===== config.mk =====
export PLATFORM = ihp-sg13g2
export DESIGN_NAME = const_lut_arbiter_flat
export DESIGN_NICKNAME = d
export VERILOG_FILES = /design/src/rtl/const_lut_pkg.sv /design/src/rtl/const_lut_arbiter_if.sv /design/src/rtl/const_lut_arbiter_rr_grant.sv /design/src/rtl/const_lut_arbiter.sv /design/src/flat_wrapper.sv
export SDC_FILE = /design/constraint.sdc
export NUM_CORES = 1
export LEC_CHECK = 0
export BUFFER_PORTS_ARGS = -buffer_cell sg13g2_buf_2
export CORE_AREA = 20 20 83 86
export CTS_CLUSTER_SIZE = 8
export DETAILED_ROUTE_END_ITERATION = 7
export DIE_AREA = 0 0 103 106
export GPL_TIMING_DRIVEN = 0
export HOLD_SLACK_MARGIN = 0.03
export PLACE_DENSITY = 0.85
export SLEW_MARGIN = 20
export SYNTH_ARGS = -nofsm -noshare
export SYNTH_HDL_FRONTEND = slang
export SYNTH_SLANG_ARGS = --single-unit

===== constraint.sdc =====
create_clock -name clk -period 1.17 [get_ports clk]
set_input_delay 0.234 -clock clk [delete_from_list [all_inputs] [get_ports clk]]
set_output_delay 0.234 -clock clk [all_outputs]
set_load 0.05 [all_outputs]

===== src/rtl/const_lut_pkg.sv =====
// -----------------------------------------------------------------------------
// const_lut_pkg
// Shared definitions for the constant-LUT sharing logic.
//   LUT_IDX_W / LUT_DATA_W : geometry of the combinational constant LUT
//   MAX_REQ                : widest requester vector the picker function handles
//   lut_idx_t / lut_data_t : LUT index and data types
//   onehot_rr()            : round-robin one-hot grant over up to MAX_REQ requests
// -----------------------------------------------------------------------------
package const_lut_pkg;

  localparam int unsigned LUT_IDX_W  = 3;
  localparam int unsigned LUT_DATA_W = 8;
  localparam int unsigned MAX_REQ    = 4;

  typedef logic [LUT_IDX_W-1:0]  lut_idx_t;
  typedef logic [LUT_DATA_W-1:0] lut_data_t;

  // Searches from last+1 upward, wrapping modulo num_req, and returns the
  // first set request as a one-hot vector. Bits at or above num_req must be
  // zero in req; they are never selected.
  function automatic logic [MAX_REQ-1:0] onehot_rr(input logic [MAX_REQ-1:0] req,
                                                   input logic [1:0]         last,
                                                   input int unsigned        num_req);
    logic [MAX_REQ-1:0] gnt;
    logic               found;
    logic [1:0]         pos;
    gnt   = '0;
    found = 1'b0;
    pos   = '0;
    for (int unsigned k = 1; k <= MAX_REQ; k++) begin
      if (k <= num_req) begin
        pos = 2'((32'(last) + k) % num_req);
        if (!found && req[pos]) begin
          gnt[pos] = 1'b1;
          found    = 1'b1;
        end
      end
    end
    return gnt;
  endfunction

endpackage


===== src/rtl/const_lut_arbiter_if.sv =====
// -----------------------------------------------------------------------------
// const_lut_arbiter_if
// Bundles the requester, LUT and response signals of const_lut_arbiter.
//   arb_en       : 1 = grants allowed, 0 = arbitration frozen
//   req_valid    : per-requester lookup request
//   req_idx      : packed indices, requester i at [i*IDX_W +: IDX_W]
//   req_ready    : one-hot combinational grant
//   lut_idx      : index presented to the external LUT
//   lut_data     : LUT output for lut_idx, same cycle
//   rsp_valid    : one-hot registered response strobe
//   rsp_data     : registered LUT value
//   rsp_idx      : registered echo of the granted index
//   conflict_cnt : saturating count of contended cycles
// Modports: slave = arbiter side, master = requesters + LUT side.
// -----------------------------------------------------------------------------
interface const_lut_arbiter_if
  import const_lut_pkg::*;
#(
  parameter int unsigned NUM_REQ = 2,
  parameter int unsigned IDX_W   = LUT_IDX_W,
  parameter int unsigned DATA_W  = LUT_DATA_W,
  parameter int unsigned CNT_W   = 8
);

  logic                     arb_en;
  logic [NUM_REQ-1:0]       req_valid;
  logic [NUM_REQ*IDX_W-1:0] req_idx;
  logic [NUM_REQ-1:0]       req_ready;
  logic [IDX_W-1:0]         lut_idx;
  logic [DATA_W-1:0]        lut_data;
  logic [NUM_REQ-1:0]       rsp_valid;
  logic [DATA_W-1:0]        rsp_data;
  logic [IDX_W-1:0]         rsp_idx;
  logic [CNT_W-1:0]         conflict_cnt;

  modport slave (
    input  arb_en, req_valid, req_idx, lut_data,
    output req_ready, lut_idx, rsp_valid, rsp_data, rsp_idx, conflict_cnt
  );

  modport master (
    output arb_en, req_valid, req_idx, lut_data,
    input  req_ready, lut_idx, rsp_valid, rsp_data, rsp_idx, conflict_cnt
  );

endinterface


===== src/rtl/const_lut_arbiter_rr_grant.sv =====
// -----------------------------------------------------------------------------
// rr_grant
// Combinational round-robin picker, reusable by any shared-resource arbiter.
//   i_req  : request vector (NUM_REQ bits)
//   i_last : index of the most recently granted requester
//   i_en   : 0 forces the grant to all zeros
//   o_gnt  : one-hot grant, the first request after i_last (wrapping)
// -----------------------------------------------------------------------------
module rr_grant
  import const_lut_pkg::*;
#(
  parameter  int unsigned NUM_REQ = 2,
  localparam int unsigned PTR_W   = (NUM_REQ > 1) ? $clog2(NUM_REQ) : 1
) (
  input  logic [NUM_REQ-1:0] i_req,
  input  logic [PTR_W-1:0]   i_last,
  input  logic               i_en,
  output logic [NUM_REQ-1:0] o_gnt
);

  logic [MAX_REQ-1:0] w_fullGnt;

  // The package function works on a fixed MAX_REQ-wide vector; the padded
  // upper request bits are zero, so only the low NUM_REQ grant bits can set.
  assign w_fullGnt = onehot_rr(MAX_REQ'(i_req), 2'(i_last), NUM_REQ);
  assign o_gnt     = i_en ? NUM_REQ'(w_fullGnt) : '0;

endmodule


===== src/rtl/const_lut_arbiter.sv =====
// -----------------------------------------------------------------------------
// const_lut_arbiter
// Shares one combinational constant LUT between NUM_REQ requesters with fair
// round-robin arbitration, one lookup per cycle and a registered response one
// cycle after the grant.
//   clk   : single clock, all state on the rising edge
//   rst_n : asynchronous active-low reset
//   bus   : const_lut_arbiter_if.slave (requests, LUT port, responses, counter)
// -----------------------------------------------------------------------------
module const_lut_arbiter
  import const_lut_pkg::*;
#(
  parameter int unsigned NUM_REQ = 2,
  parameter int unsigned IDX_W   = LUT_IDX_W,
  parameter int unsigned DATA_W  = LUT_DATA_W,
  parameter int unsigned CNT_W   = 8
) (
  input  logic                clk,
  input  logic                rst_n,
  const_lut_arbiter_if.slave  bus
);

  localparam int unsigned PTR_W = (NUM_REQ > 1) ? $clog2(NUM_REQ) : 1;

  logic [PTR_W-1:0]   r_lastGrant;
  logic [NUM_REQ-1:0] r_rspValid;
  logic [DATA_W-1:0]  r_rspData;
  logic [IDX_W-1:0]   r_rspIdx;
  logic [CNT_W-1:0]   r_conflictCnt;

  logic [NUM_REQ-1:0] w_gnt;
  logic [PTR_W-1:0]   w_gntIdx;
  logic [IDX_W-1:0]   w_lutIdx;
  logic               w_anyGnt;
  logic               w_conflict;

  rr_grant #(
    .NUM_REQ (NUM_REQ)
  ) u_rrGrant (
    .i_req  (bus.req_valid),
    .i_last (r_lastGrant),
    .i_en   (bus.arb_en),
    .o_gnt  (w_gnt)
  );

  // Turn the one-hot grant into an index and steer the winner's LUT index;
  // with no grant the LUT sees index 0.
  always_comb begin
    w_gntIdx = '0;
    w_lutIdx = '0;
    for (int i = 0; i < NUM_REQ; i++) begin
      if (w_gnt[i]) begin
        w_gntIdx = PTR_W'(i);
        w_lutIdx = bus.req_idx[i*IDX_W +: IDX_W];
      end
    end
  end

  assign w_anyGnt   = |w_gnt;
  assign w_conflict = bus.arb_en && ($countones(bus.req_valid) >= 2);

  assign bus.req_ready    = w_gnt;
  assign bus.lut_idx      = w_lutIdx;
  assign bus.rsp_valid    = r_rspValid;
  assign bus.rsp_data     = r_rspData;
  assign bus.rsp_idx      = r_rspIdx;
  assign bus.conflict_cnt = r_conflictCnt;

  // Response and pointer registers. The pointer resets to the last requester
  // so requester 0 wins first. Data and index hold when nothing is granted.
  always_ff @(posedge clk or negedge rst_n) begin
    if (!rst_n) begin
      r_lastGrant <= PTR_W'(NUM_REQ - 1);
      r_rspValid  <= '0;
      r_rspData   <= '0;
      r_rspIdx    <= '0;
    end else if (w_anyGnt) begin
      r_lastGrant <= w_gntIdx;
      r_rspValid  <= w_gnt;
      r_rspData   <= bus.lut_data;
      r_rspIdx    <= w_lutIdx;
    end else begin
      r_rspValid  <= '0;
    end
  end

  // Saturating count of contended cycles; stops at all-ones, never wraps.
  always_ff @(posedge clk or negedge rst_n) begin
    if (!rst_n) begin
      r_conflictCnt <= '0;
    end else if (w_conflict && (r_conflictCnt != '1)) begin
      r_conflictCnt <= r_conflictCnt + 1'b1;
    end
  end

endmodule


===== src/flat_wrapper.sv =====
// flat-port wrapper written by rule: the top's interface ports become plain ports
module const_lut_arbiter_flat import const_lut_pkg::*;
#(
  parameter int unsigned NUM_REQ = 2,
  parameter int unsigned IDX_W   = LUT_IDX_W,
  parameter int unsigned DATA_W  = LUT_DATA_W,
  parameter int unsigned CNT_W   = 8
)
  (clk, rst_n, bus_arb_en, bus_req_valid, bus_req_idx, bus_lut_data, bus_req_ready, bus_lut_idx, bus_rsp_valid, bus_rsp_data, bus_rsp_idx, bus_conflict_cnt);
  const_lut_arbiter_if #(.NUM_REQ(NUM_REQ), .IDX_W(IDX_W), .DATA_W(DATA_W), .CNT_W(CNT_W)) bus_i ();
  input  logic clk;
  input  logic rst_n;
  input wire logic [$bits(bus_i.arb_en)-1:0] bus_arb_en;
  input wire logic [$bits(bus_i.req_valid)-1:0] bus_req_valid;
  input wire logic [$bits(bus_i.req_idx)-1:0] bus_req_idx;
  input wire logic [$bits(bus_i.lut_data)-1:0] bus_lut_data;
  output wire logic [$bits(bus_i.req_ready)-1:0] bus_req_ready;
  output wire logic [$bits(bus_i.lut_idx)-1:0] bus_lut_idx;
  output wire logic [$bits(bus_i.rsp_valid)-1:0] bus_rsp_valid;
  output wire logic [$bits(bus_i.rsp_data)-1:0] bus_rsp_data;
  output wire logic [$bits(bus_i.rsp_idx)-1:0] bus_rsp_idx;
  output wire logic [$bits(bus_i.conflict_cnt)-1:0] bus_conflict_cnt;
  assign bus_i.arb_en = bus_arb_en;
  assign bus_i.req_valid = bus_req_valid;
  assign bus_i.req_idx = bus_req_idx;
  assign bus_i.lut_data = bus_lut_data;
  assign bus_req_ready = bus_i.req_ready;
  assign bus_lut_idx = bus_i.lut_idx;
  assign bus_rsp_valid = bus_i.rsp_valid;
  assign bus_rsp_data = bus_i.rsp_data;
  assign bus_rsp_idx = bus_i.rsp_idx;
  assign bus_conflict_cnt = bus_i.conflict_cnt;
  const_lut_arbiter #(.NUM_REQ(NUM_REQ), .IDX_W(IDX_W), .DATA_W(DATA_W), .CNT_W(CNT_W)) u_core (.clk(clk), .rst_n(rst_n), .bus(bus_i));
endmodule

==> reports/qor.txt, run 1 <==
vias per inst -> 5.64
drt pass-1 iters -> 4
DRT antenna net count -> 0
max_cap viols -> 0
cell taking the most area after synthesis -> dfrbpq_1
period utilisation layout -> 94.3%
R2R setup slack -> 150 ps
status -> completed
kind of critical path -> reg2out
Die Ht -> 106 µm
gr ovfl total -> 0
CP Data Arrival Time -> 870 ps
Routed WL per cell -> 27.6 µm
pwr dens -> 876 nW/µm²
Fmax -> 906 MHz
Leakage -> 105 nW
drt total wl -> 3830 µm
initial antenna violation count -> 0
Netlist cell types -> 20
htree depth -> 2
starting DRC count in detailed routing -> 34
clk_skew -> 8.34 ps
synthesized area -> 1740 µm²
max-fanout violation count -> 0
Ant. Diodes -> 0
Initial Utilization -> 46.0%
Comb pwr share -> 26.2%
I/O Buffers -> 44
core area -> 3770 µm²
I/O Pins -> 45
FF+latch count, synth -> 22
first-pass GRT wire length -> 5640 µm
end of the worst hold path -> u_core.bus.rsp_valid[0]$_DFF_PN0_
Clk pwr share -> 11.8%
Hold Path Cell Cnt -> 2
HPWL after detailed placement -> 3130 µm
Internal Power -> 1.45 mW
crit end category -> output port
CTS Buffer Depth -> 2
routability-driven placement congestion ratio -> 0.577
min-delay src -> bus_arb_en
clk slew on worst S/H paths -> 60 ps
Overall Global Routing Usage -> 4.95%
Worst EP required -> 940 ps
cts bufs inserted -> 5
worst setup margin -> 66.6 ps
largest cells by area after synthesis -> dfrbpq_1 62%, mux2_1 11%, nand3_1 4.2%, a21oi_1 3.1%, a21o_1 2.9%
Synth Warn # -> 1
R2R Path Start -> u_core.bus.conflict_cnt[1]$_DFFE_PN0P_
Syn Inst Count -> 82
Worst Setup Start Kind -> flip-flop
CTS Root Buffer Type -> buf_2
final core occ -> 61.0%
sequential area share after synthesis -> 62.1%
Worst-Skew Late Latency -> 200 ps
worst vdd ir -> 7.57 mV
via count of the routed design -> 784
Slew @ Worst Pin -> 222 ps
vias in the first global route -> 809
pre-CTS setup slack -> -74.0 ps
# setup viols final -> 0
num rows -> 16
fin crit period -> 1100 ps
Max Transition Viols Final -> 0
CP Max Fanout -> 4
pin count of the biggest net entering global routing -> 9
r2r endpoint -> u_core.bus.conflict_cnt[6]$_DFFE_PN0P_
clock sinks -> 22
CTS tree -> built
Sw Ratio -> 28.3%
Syn-to-layout area delta -> 32.6%
Fin. Hold Viols -> 0
R2R depth -> 4
Slew HR -> 91.2%
tap cell count -> 0
Min-Delay Path Class -> in2reg
share of cells above drive strength 1 -> 41.7%
nets -> 158
Mapped Nets -> 101
power share of the sequential group -> 62.0%
syn_area_per_cell -> 21.2 µm²
die area -> 10900 µm²
area fraction of the dominant cell type after synthesis -> 62.1%
Switch Pwr -> 571 µW
drt drc -> 0
unrepaired setup endpoints after global routing -> false
die width -> 103 µm
-- kinds of logic (layout without fill, tap and decap cells) --
kind of cell	count (synthesis)	count (layout)	synth area share, %
flops	22	22	62.1
simple gates	27	27	14.5
compound gates	14	14	8.25
mux	12	12	12.6
buf+inv	7	64	2.51
-- state kept, by name (all words and copies together) (netlist names) --
register / flops
u_core.bus.conflict_cnt: 8
u_core.bus.rsp_data: 8
u_core.bus.rsp_idx: 3
u_core.bus.rsp_valid: 2
u_core.r_lastGrant: 1
-- synth_stat cells --
library cell / instances
nand3_1: 8
a22oi_1: 1
o21ai_1: 3
and3_1: 2
nand2b_1: 2
nand2_1: 4
mux2_2: 1
inv_1: 5
nor2b_1: 1
and4_1: 1
a21oi_1: 6
nand4_1: 2
and2_1: 2
nor2_1: 3
a21o_1: 4
buf_1: 1
mux2_1: 11
dfrbpq_1: 22
nor2_2: 2
buf_2: 1
-- worst max path at each step --
| stage | start | slack [ps] | endpoint |
|---|---|---|---|
| after global placement | bus_req_valid[1] | 100 | u_core.bus.conflict_cnt[6]$_DFFE_PN0P_ |
| after CTS | u_core.r_lastGrant$_DFFE_PN1P_ | -4 | bus_lut_idx[2] |
| final | u_core.r_lastGrant$_DFFE_PN1P_ | 70 | bus_req_ready[0] |
| after global routing | u_core.r_lastGrant$_DFFE_PN1P_ | 1 | bus_req_ready[0] |
| after detailed placement | bus_req_valid[0] | -70 | u_core.bus.rsp_data[0]$_DFFE_PN0P_ |
| after floorplan | u_core.bus.conflict_cnt[1]$_DFFE_PN0P_ | 80 | u_core.bus.conflict_cnt[6]$_DFFE_PN0P_ |
-- per-layer routing --
layer   share of wire [%]  track usage [%]  routed length, µm  vias up
Metal1                  -                -                  -      421
Metal2                 54             13.1               2080      350
Metal3                 44             7.54               1690       13
Metal4                1.8                0                 68        0
Metal5                  0                0                  0        -
-- power by group through the flow --
stage / sequential, mW / clock, mW / combinational, mW
after global placement: 1.26 / 0 / 0.505
final: 1.25 / 0.238 / 0.529
after floorplan: 1.47 / 0 / 0.135
after detailed placement: 1.27 / 0 / 0.521
after CTS: 1.25 / 0.249 / 0.525
after global routing: 1.26 / 0.271 / 0.563
-- cell usage in the layout (no fill, tap or decap), drive strengths merged, types with 3 or more instances in the layout --
master  synthesis  routed
buf             2      57
dfrbpq         22      22
mux2           12      12
nand3           8       8
inv             5       7
a21oi           6       6
nor2            5       5
nand2           4       4
a21o            4       4
o21ai           3       3
-- what timing repair did --
action	in CTS	in global routing
endpoints found under the hold margin	0	0
cloned	0	0
setup buffers	0	1
hold buffers	0	0
endpoints found under the setup margin	3	5
pin swaps	0	2
gates resized for setup	3	8
-- critical path, stage by stage, from the launching register on --
cell and delay (ps):
dfrbpq_2 210, nand2_1 120, and2_1 130, and2_1 80, buf_2 130
-- through the flow --
stage                     TNS, ps  hold WS (ps)  instances  total power, mW  cell area (µm²)
after CTS                   -4.44           220        138             2.02             2240
final                           0           231        139             2.02             2300
after global routing            0           217        139             2.10             2300
after detailed placement     -316           307        131             1.79             2170
after floorplan                 0           285         82             1.60             1740
after global placement          0           297        126             1.76             2140
-- final cells by class --
| class | instances | area [µm²] |
|---|---|---|
| Buffer | 2 | 16.3 |
| Clock buffer | 5 | 45.4 |
| Clock inverter | 2 | 10.9 |
| Fill cell | 206 | 1470 |
| Inverter | 5 | 27.2 |
| Multi-Input combinational cell | 53 | 637 |
| Sequential cell | 22 | 1080 |
| Timing Repair Buffer | 50 | 486 |
Note: power is estimated with default switching activity, not from simulation.
==> run 2, diff against run 1 <==
Clock period 1.17 ns to 1.2 ns, I/O delays scaled along.
==> run 2 against run 1 <==
Effect of this change:
- critical path depth unchanged
- worst setup slack improved by 11 ps
- sequential cell count stayed put
- combinational power down 3%
- first-iteration DRC count decreased by 2.9%
- clock power shrank 3%
- via count rose by 0.26%
- clock-buffer cell count unchanged
- global-route usage about the same
- clock skew shrank 0.74 ps
- sequential share of layout area is 0.22 points higher
- critical path type unchanged
- critical endpoint is now bus_lut_idx[1]
- largest power group unchanged
==> reports/qor.txt, run 2 (same netlist as run 1, synthesis figures left out) <==
status -> completed
Fin. Hold Viols -> 0 (unchanged)
first-pass GRT wire length -> 5630 µm (-0.25%)
Min-Delay Path Class -> in2reg
clock sinks -> 22 (unchanged)
worst vdd ir -> 7.38 mV (-2.5%)
Overall Global Routing Usage -> 4.94% (-0.0096 points)
max_cap viols -> 0 (unchanged)
CP Max Fanout -> 4 (unchanged)
clk slew on worst S/H paths -> 60 ps (about the same)
CTS Buffer Depth -> 2 (unchanged)
fin crit period -> 1120 ps
most frequent cells in the layout -> 47 x buf_2, 22 x dfrbpq_1, 11 x mux2_1
unrepaired setup endpoints after global routing -> false
max-fanout violation count -> 0 (unchanged)
DRT antenna net count -> 0 (unchanged)
CP peak stage delay -> 210 ps (about the same)
post-route insts no fill -> 138 (-0.72%)
drt pass-1 iters -> 4 (unchanged)
I/O Pins -> 45 (unchanged)
slowest stage cell, crit path -> dfrbpq_1
CP Data Arrival Time -> 880 ps (about the same)
Metal4 wire len -> 57 µm (-16%)
wire length on Metal2 -> 2030 µm (-2.3%)
Initial Utilization -> 46.0% (unchanged)
# setup viols final -> 0 (unchanged)
final core occ -> 60.6% (-0.38 points)
Syn-to-layout area delta -> 31.8%
crit-path cells -> nand2b_1, nand3_1, a21oi_2, buf_8
pre-CTS setup slack -> -50.0 ps (+24.0 ps)
pwr dens -> 858 nW/µm² (-2.1%)
drt total wl -> 3790 µm (-1.2%)
core area -> 3770 µm² (unchanged)
Post-DP Area -> 2170 µm² (unchanged)
most common cell after layout, fill and taps aside -> buf_2
htree depth -> 2 (unchanged)
Clk pwr share -> 11.8% (about the same)
Sw Ratio -> 28.3% (about the same)
Routed WL per cell -> 27.4 µm (-0.48%)
cts bufs inserted -> 5 (unchanged)
Ant. Diodes -> 0 (unchanged)
Fmax -> 891 MHz
clk_skew -> 7.60 ps (-0.740 ps)
HPWL after detailed placement -> 3130 µm (unchanged)
die area -> 10900 µm² (unchanged)
R2R setup slack -> 180 ps (+30 ps)
num rows -> 16 (unchanged)
CTS Root Buffer Type -> buf_2
Switch Pwr -> 556 µW (-2.8%)
kind of critical path -> reg2out
CTS tree -> built
drt drc -> 0 (unchanged)
crit end category -> output port
Post-CTS Hold Buffers -> 0 (unchanged)
starting DRC count in detailed routing -> 33 (-2.9%)
vias in the first global route -> 809 (unchanged)
via count of the routed design -> 786 (+0.26%)
die width -> 103 µm (unchanged)
Worst EP required -> 960 ps (+20 ps)
Final Power -> 1.96 mW (-2.7%)
nets -> 157 (-0.63%)
Max Transition Viols Final -> 0 (unchanged)
Design Area, Final -> 2290 µm² (-0.63%)
DR WL Metal3 -> 1700 µm (+0.83%)
Comb pwr share -> 26.1% (about the same)
setup repair bufs after CTS -> 0 (unchanged)
Die Ht -> 106 µm (unchanged)
worst setup margin -> 77.5 ps (+10.8 ps)
share of cells above drive strength 1 -> 40.6% (-1.1 points)
routability-driven placement congestion ratio -> 0.577 (unchanged)
I/O Buffers -> 44 (unchanged)
placed cell count -> 131 (unchanged)
Worst-Skew Late Latency -> 200 ps (about the same)
Leakage -> 106 nW (+0.88%)
pin count of the biggest net entering global routing -> 9 (unchanged)
initial antenna violation count -> 0 (unchanged)
tap cell count -> 0 (unchanged)
Worst Setup Start Kind -> flip-flop
gr ovfl total -> 0 (unchanged)
vias per inst -> 5.70 (+0.98%)
period utilisation layout -> 93.5%
Slew @ Worst Pin -> 223 ps (+1.06 ps)
Slew HR -> 91.1% (about the same)
power share of the sequential group -> 62.1% (about the same)
Internal Power -> 1.41 mW (-2.7%)
run 2: cell count changes in the layout (fill, tap and decap cells not counted), sizes merged:
cell / delta
buf: -1
run 2: worst paths after layout:
| check | end | depth (start not counted) | from |
|---|---|---|---|
| max | bus_lut_idx[1] | 4 | u_core.r_lastGrant$_DFFE_PN1P_ |
| min | u_core.bus.rsp_valid[0]$_DFF_PN0_ | 2 | bus_arb_en |
| max reg2reg | u_core.bus.conflict_cnt[6]$_DFFE_PN0P_ | 4 | u_core.bus.conflict_cnt[1]$_DFFE_PN0P_ |
| min reg2reg | u_core.bus.rsp_idx[1]$_DFFE_PN0P_ | 1 | u_core.bus.rsp_idx[1]$_DFFE_PN0P_ |
| max in group asynchronous | u_core.bus.conflict_cnt[4]$_DFFE_PN0P_ | 3 | rst_n |
| min in group asynchronous | u_core.bus.rsp_valid[0]$_DFF_PN0_ | 2 | rst_n |
run 2: layout make-up:
| type | instances | area [µm²] |
|---|---|---|
| plain buffers | 2 | 16.3 |
| repair buffers | 49 | 479 |
| flip-flops and latches | 22 | 1080 |
| clock buffers | 5 | 45.4 |
| clock inverters | 2 | 10.9 |
| fillers | 206 | 1490 |
| inverters | 5 | 27.2 |
| multi-input cells | 53 | 631 |
run 2: critical path: cells and delay by family, from the launching register on:
kind / cells / cell delay [ps]
simple gates: 2 / 230
flops: 1 / 210
compound gates: 1 / 120
buf+inv: 1 / 120
run 2: metrics by stage:
step	hold slack [ps]	TNS, ps
final	236	0
after floorplan	285	0
after global placement	297	0
after CTS	226	0
after global routing	223	0
after detailed placement	307	-186
run 2: timing repair:
action / CTS / global route
endpoints found under the hold margin: 0 / 0
resized for setup: 0 / 9
setup endpoints to repair: 0 / 3
run 2: layer usage:
| metal | vias up | share of wire (%) | global-route usage, % |
|---|---|---|---|
| Metal1 | 420 | - | - |
| Metal2 | 351 | 54 | 13.1 |
| Metal3 | 15 | 45 | 7.54 |
| Metal4 | 0 | 1.5 | 0 |
| Metal5 | - | 0 | 0 |
run 2: power by group through the flow:
stage | combinational (mW) | sequential [mW] | clock [mW]
after floorplan | 0.131 | 1.43 | 0
after global placement | 0.493 | 1.23 | 0
after detailed placement | 0.508 | 1.23 | 0
after CTS | 0.509 | 1.22 | 0.243
after global routing | 0.546 | 1.23 | 0.264
final | 0.513 | 1.22 | 0.232
